[config.mk]
export PLATFORM = asap7
export DESIGN_NAME = module_disp_scheduler
export DESIGN_NICKNAME = d
export VERILOG_FILES = /design/src/rtl/module_disp_scheduler.sv
export SDC_FILE = /design/constraint.sdc
export NUM_CORES = 1
export LEC_CHECK = 0
export ABC_CLOCK_PERIOD_IN_PS = 338
export CORE_UTILIZATION = 60
export CORNER = BC
export CTS_BUF_LIST = BUFx4_ASAP7_75t_R
export DETAILED_ROUTE_END_ITERATION = 7
export DONT_BUFFER_PORTS = 1
export PLACE_DENSITY = 0.78
export RECOVER_POWER = 50
export SYNTH_ARGS = -nofsm -noshare
export SYNTH_HDL_FRONTEND = slang
export SYNTH_SLANG_ARGS = --single-unit
[constraint.sdc]
# times in ps, capacitances in fF
create_clock -name clk -period 338 [get_ports clk]
set_input_delay 16.9 -clock clk [delete_from_list [all_inputs] [get_ports clk]]
set_output_delay 16.9 -clock clk [all_outputs]
set_load 5 [all_outputs]
[src/rtl/module_disp_scheduler.sv]
// rtl/module_disp_scheduler.sv - multiplexed 7-segment scan controller with dead time and error glyph
// Optional blinking of the whole display on error: define ERROR_BLINK_EN.
module module_disp_scheduler #(
  parameter int N_DIGITS     = 4,
  parameter int REFRESH_DIV  = 27000,
  parameter int BLANK_CYCLES = 16,
  parameter int BLINK_TICKS  = 250
) (
  input  logic                        clk,
  input  logic                        rst_n,
  input  logic [4*N_DIGITS-1:0]       digits_i,
  input  logic [N_DIGITS-1:0]         digit_en_i,
  input  logic                        bit_error_i,
  output logic [6:0]                  seg_o,
  output logic [N_DIGITS-1:0]         an_o,
  output logic [$clog2(N_DIGITS)-1:0] digit_idx_o,
  output logic                        tick_o
);

  localparam int IW      = $clog2(N_DIGITS);
  localparam int CNT_MAX = (REFRESH_DIV > BLANK_CYCLES) ? REFRESH_DIV : BLANK_CYCLES;
  localparam int CW      = $clog2(CNT_MAX + 1);

  if (N_DIGITS < 2 || N_DIGITS > 8 || REFRESH_DIV < 2 || BLANK_CYCLES < 0 || BLINK_TICKS < 1)
  begin : g_bad_params
    $error("module_disp_scheduler: illegal parameter value");
  end

  typedef enum logic [1:0] {IDLE, SHOW, BLANK} state_t;

  state_t          state_q, state_d;
  logic [IW-1:0]   idx_q, idx_d, idx_next;
  logic [CW-1:0]   cnt_q, cnt_d;
  logic            tick_d;
  logic            load;
  logic [3:0]      nib_q, nib_d;
  logic            en_q, en_d;
  logic            err_q, err_d;
  logic            phase_d;
  logic [6:0]      seg_d;
  logic [N_DIGITS-1:0] an_d;

  function automatic logic [6:0] hex7(input logic [3:0] n);
    case (n)
      4'h0: hex7 = 7'b1000000;
      4'h1: hex7 = 7'b1111001;
      4'h2: hex7 = 7'b0100100;
      4'h3: hex7 = 7'b0110000;
      4'h4: hex7 = 7'b0011001;
      4'h5: hex7 = 7'b0010010;
      4'h6: hex7 = 7'b0000010;
      4'h7: hex7 = 7'b1111000;
      4'h8: hex7 = 7'b0000000;
      4'h9: hex7 = 7'b0010000;
      4'hA: hex7 = 7'b0001000;
      4'hB: hex7 = 7'b0000011;
      4'hC: hex7 = 7'b1000110;
      4'hD: hex7 = 7'b0100001;
      4'hE: hex7 = 7'b0000110;
      default: hex7 = 7'b0001110;
    endcase
  endfunction

  assign idx_next = (idx_q == IW'(N_DIGITS - 1)) ? '0 : idx_q + IW'(1);

  always_comb begin
    state_d = state_q;
    idx_d   = idx_q;
    cnt_d   = cnt_q + CW'(1);
    tick_d  = 1'b0;
    load    = 1'b0;
    case (state_q)
      IDLE: begin
        state_d = SHOW;
        idx_d   = '0;
        cnt_d   = '0;
        tick_d  = 1'b1;
        load    = 1'b1;
      end
      SHOW: begin
        if (cnt_q == CW'(REFRESH_DIV - 1)) begin
          cnt_d = '0;
          if (BLANK_CYCLES == 0) begin
            idx_d  = idx_next;
            tick_d = 1'b1;
            load   = 1'b1;
          end else begin
            state_d = BLANK;
          end
        end
      end
      BLANK: begin
        if (cnt_q == CW'(BLANK_CYCLES - 1)) begin
          state_d = SHOW;
          idx_d   = idx_next;
          cnt_d   = '0;
          tick_d  = 1'b1;
          load    = 1'b1;
        end
      end
      default: begin
        state_d = IDLE;
        cnt_d   = '0;
      end
    endcase
  end

  // Slot registers capture the inputs only on SHOW entry; the view below is what the slot will hold.
  assign nib_d = load ? digits_i[4*idx_d +: 4] : nib_q;
  assign en_d  = load ? digit_en_i[idx_d]      : en_q;
  assign err_d = load ? bit_error_i            : err_q;

`ifdef ERROR_BLINK_EN
  localparam int BW = $clog2(BLINK_TICKS + 1);
  logic          phase_q;
  logic [BW-1:0] bcnt_q, bcnt_d;

  always_comb begin
    phase_d = phase_q;
    bcnt_d  = bcnt_q;
    if (load) begin
      if (!bit_error_i) begin
        phase_d = 1'b1;
        bcnt_d  = '0;
      end else if (bcnt_q == BW'(BLINK_TICKS - 1)) begin
        phase_d = ~phase_q;
        bcnt_d  = '0;
      end else begin
        bcnt_d  = bcnt_q + BW'(1);
      end
    end
  end

  always_ff @(posedge clk) begin
    if (!rst_n) begin
      phase_q <= 1'b1;
      bcnt_q  <= '0;
    end else begin
      phase_q <= phase_d;
      bcnt_q  <= bcnt_d;
    end
  end
`else
  assign phase_d = 1'b1;
`endif

  always_comb begin
    seg_d = 7'h7F;
    an_d  = '1;
    if (state_d == SHOW) begin
      seg_d = hex7(nib_d);
      if (en_d) an_d[idx_d] = 1'b0;
      if (idx_d == IW'(N_DIGITS - 1) && err_d) begin
        seg_d       = 7'b0000110;
        an_d[idx_d] = 1'b0;
      end
      if (!phase_d) an_d = '1;
    end
  end

  always_ff @(posedge clk) begin
    if (!rst_n) begin
      state_q <= IDLE;
      idx_q   <= '0;
      cnt_q   <= '0;
      tick_o  <= 1'b0;
      seg_o   <= 7'h7F;
      an_o    <= '1;
      nib_q   <= '0;
      en_q    <= 1'b0;
      err_q   <= 1'b0;
    end else begin
      state_q <= state_d;
      idx_q   <= idx_d;
      cnt_q   <= cnt_d;
      tick_o  <= tick_d;
      seg_o   <= seg_d;
      an_o    <= an_d;
      nib_q   <= nib_d;
      en_q    <= en_d;
      err_q   <= err_d;
    end
  end

  assign digit_idx_o = idx_q;

endmodule

==> results.yml <==
status:
  status: "finished, final reports clean"
global_routing:
  grt_pass1_wl_um: 1060
  grt_start_max_net_pins: 17
  grt_overflow: 0
  track_usage_pct: 8.44
  grt_pass1_vias: 2372
route:
  dr_wl_m4_um: 73
  firstDrtPassIters: 4
  wl_m3_um: 301
  m2Wirelength_um: 247
  drc_errors: 0
  vias: 2648
  wire_per_inst_um: 1.92
  postRouteAntennaNets: 0
  viasPerCell: 7.72
  wl_um: 657
  drt_iter0_drc: 82
sta:
  tightest_slew_ps: 86.7
  rsz0062_at_grt: "false"
  finClkSkew_ps: 2.31
  slew_headroom_pct: 72.9
  setup_tns_ps: 0
  setup_slack_ps: 32.1
  hold_viol: 0
  timing.fmax_mhz: 3270
  finalSetupViolations: 0
  maxSlewViolCount: 0
  finalCriticalPeriod_ps: 306
  fin_crit_sh_pct: 90.5
final_layout:
  antenna_cells: 0
  drive_above_1_share_pct: 28.9
  fin_cells: 343
  area_delta_synth_final_pct: 4.29
  fin_nets: 309
  final_util_pct: 64.2
placement:
  place_ws_ps: 34.5
  gp_congestion: 0.572
  dp.cells: 331
  dpl.hpwl_um: 504
  port_buffers: 0
synth:
  synthArstFlopShare_pct: 0
  synth_cell_types: 39
  yosysWarnings: 1
  syn_area_um2: 35.7
  synth_seq_cells: 37
  synth_seq_area_share_pct: 30.2
  synth_top_area_share_pct: 30.2
  synth_ff_type: "DFFHQNx1"
  syn-num-nets: 311
  yosys.area.top_type: "DFFHQNx1"
  netlist_instances: 288
  netlist_top_cells_area: "DFFHQNx1, AND3x1, AND2x2"
  syn_avg_cell_area_um2: 0.124
cts:
  cts.repair.resized: 0
  cts-root-buf: "BUFx4"
  clkTransAtPathRegs_ps: 17
  h-tree-depth: 2
  cts_setup_buffers: 0
  cts_tree: "done"
  cts-buffers-inserted: 5
  cts_buffer_depth: 2
  clk_latency_ps: 42
  clock-sinks: 37
floorplanning:
  rows: 28
  dieArea_um2: 94.4
  pin_count: 37
  die_h_um: 9.71
  initial_core_util_pct: 61.6
  core_area_um2: 58.0
  fp.dieW_um: 9.71
setup_path:
  arrival_ps: 346
  setup.worst_path.class: "register to register"
  crit_chain: "OR4x1 -> BUFx2 -> NOR3x1 -> AND3x1 -> OR5x1 -> AO32x1 -> OA211x2 -> OR3x1 -> AO21x2"
  rrSetupSlack_ps: 32
  critical_path.slowest_cell: "DFFHQNx1"
  end_kind: "register"
  cp_max_fo: 9
  cpPeakStageDelay_ps: 50
  critPathBufInv: 1
  cp-start-kind: "register"
  path_delay_family: "simple AND/OR/NAND/NOR gates"
  worstPathRequired_ps: 379
pwr:
  ir_drop_mv: 2.25
  p_clk_share_pct: 30.1
  switchingPower_w: 0.0000957
  internal_power_w: 0.000244
  switching_share_pct: 28.2
  p_comb_share_pct: 18.4
  power_density_nw_per_um2: 9120
  sequentialPowerShare_pct: 51.5
  p_leak_nw: 22.7
  power_w: 0.000340
hold_path:
  min_path_type: "primary input to register"
run:
  maxCapViolCount: 0
power by group through the flow:
stage / Clock, W / Sequential [W] / Combinational [W]
6_report: 0.000102 / 0.000175 / 0.0000625
5_1_grt: 0.000108 / 0.000175 / 0.0000649
4_1_cts: 0.000103 / 0.000175 / 0.0000625
3_5_place_dp: 0 / 0.000181 / 0.0000610
3_3_place_gp: 0 / 0.000181 / 0.0000607
2_1_floorplan: 0 / 0.000180 / 0.0000605
cells in the mapped netlist (4+ instances only):
library cell and instances:
OA21x2 12, AND3x1 31, OR4x1 6, NOR2x1 7, DFFHQNx1 37, OAI21x1 12
AND5x1 6, OR3x1 16, INVx1 28, AND4x1 6, OR5x1 4, BUFx3 5
AO21x1 13, NAND2x1 19, OA31x2 4, OA211x2 4, BUFx2 10, OR2x2 6
AO221x1 5, AND2x2 20, AO32x1 5, XOR2x2 4
cells in the final DEF (no fill, tap or decap), drive strengths merged:
master and n:
AOI211 1, OA21 12, OA211 4, INV 30, AOI21 2, XOR2 4, AND2 21, OR2 7
AOI221 3, AND4 6, DFFHQN 37, NAND2 19, OR4 6, AO221 5, OA221 3, OAI21 12
AO21 14, OA31 4, NOR2 7, OA33 2, AO32 5, AND5 7, AND3 32, OR5 4
XNOR2 2, OR3 20, BUF 16, NOR3 2
layout make-up:
type | instances | area (um2)
multi-input combinational | 204 | 22.0
sequential | 37 | 10.8
clock buffer | 6 | 0.612
clock inverter | 2 | 0.131
fill | 331 | 20.7
inverter | 28 | 1.22
timing repair buffer | 10 | 0.846
tap | 56 | 1.63
sequential cells by signal, indices dropped and copies added (netlist names):
signal / count
state_q: 2
seg_o: 7
cnt_q: 15
digit_idx_o: 2
nib_q: 4
err_q: 1
tick_o: 1
an_o: 4
en_q: 1
worst paths after layout:
check                                  from       end  depth (start not counted)
worst max-delay path               cnt_q[0]  seg_o[5]                          9
worst min-delay path            bit_error_i   an_o[3]                          5
worst max register to register     cnt_q[0]  seg_o[5]                          9
worst min register to register         en_q      en_q                          3
worst min-delay path: stages:
cell and delay (ps):
BUFx2 11, NAND2x1 6, OAI21x1 7, INVx1 5, AO21x1 14
logic make-up (layout without fill, tap and decap cells):
group           after synthesis  after routing  share of synthesized area (%)
compound gates               67             67                           23.9
xor+xnor                      6              6                           2.74
buf+inv                      47             46                           8.17
flops                        37             37                           30.2
simple gates                131            131                           35.0
repair_timing:
item                                    in CTS  in global routing
hold buffers                                 4                  0
hold endpoints to repair                    16                  0
endpoints found under the setup margin       0                  0
metal layers:
metal	track usage (%)	share of wire, %	vias to the layer above
M4	2.66	11	35
M2	19.2	38	1399
M6	0	0	0
M7	0	0	-
M1	-	-	1035
M5	3.39	5.3	0
M3	16.0	46	179
metrics by stage:
step                instance area [um2]  hold slack, ps
finish                             37.2            6.90
global placement                   36.2            18.9
CTS                                37.3            7.12
global route                       37.2            7.28
floorplan                          35.7            36.3
detailed placement                 36.2            18.8
(Power assumes the default switching activity.)
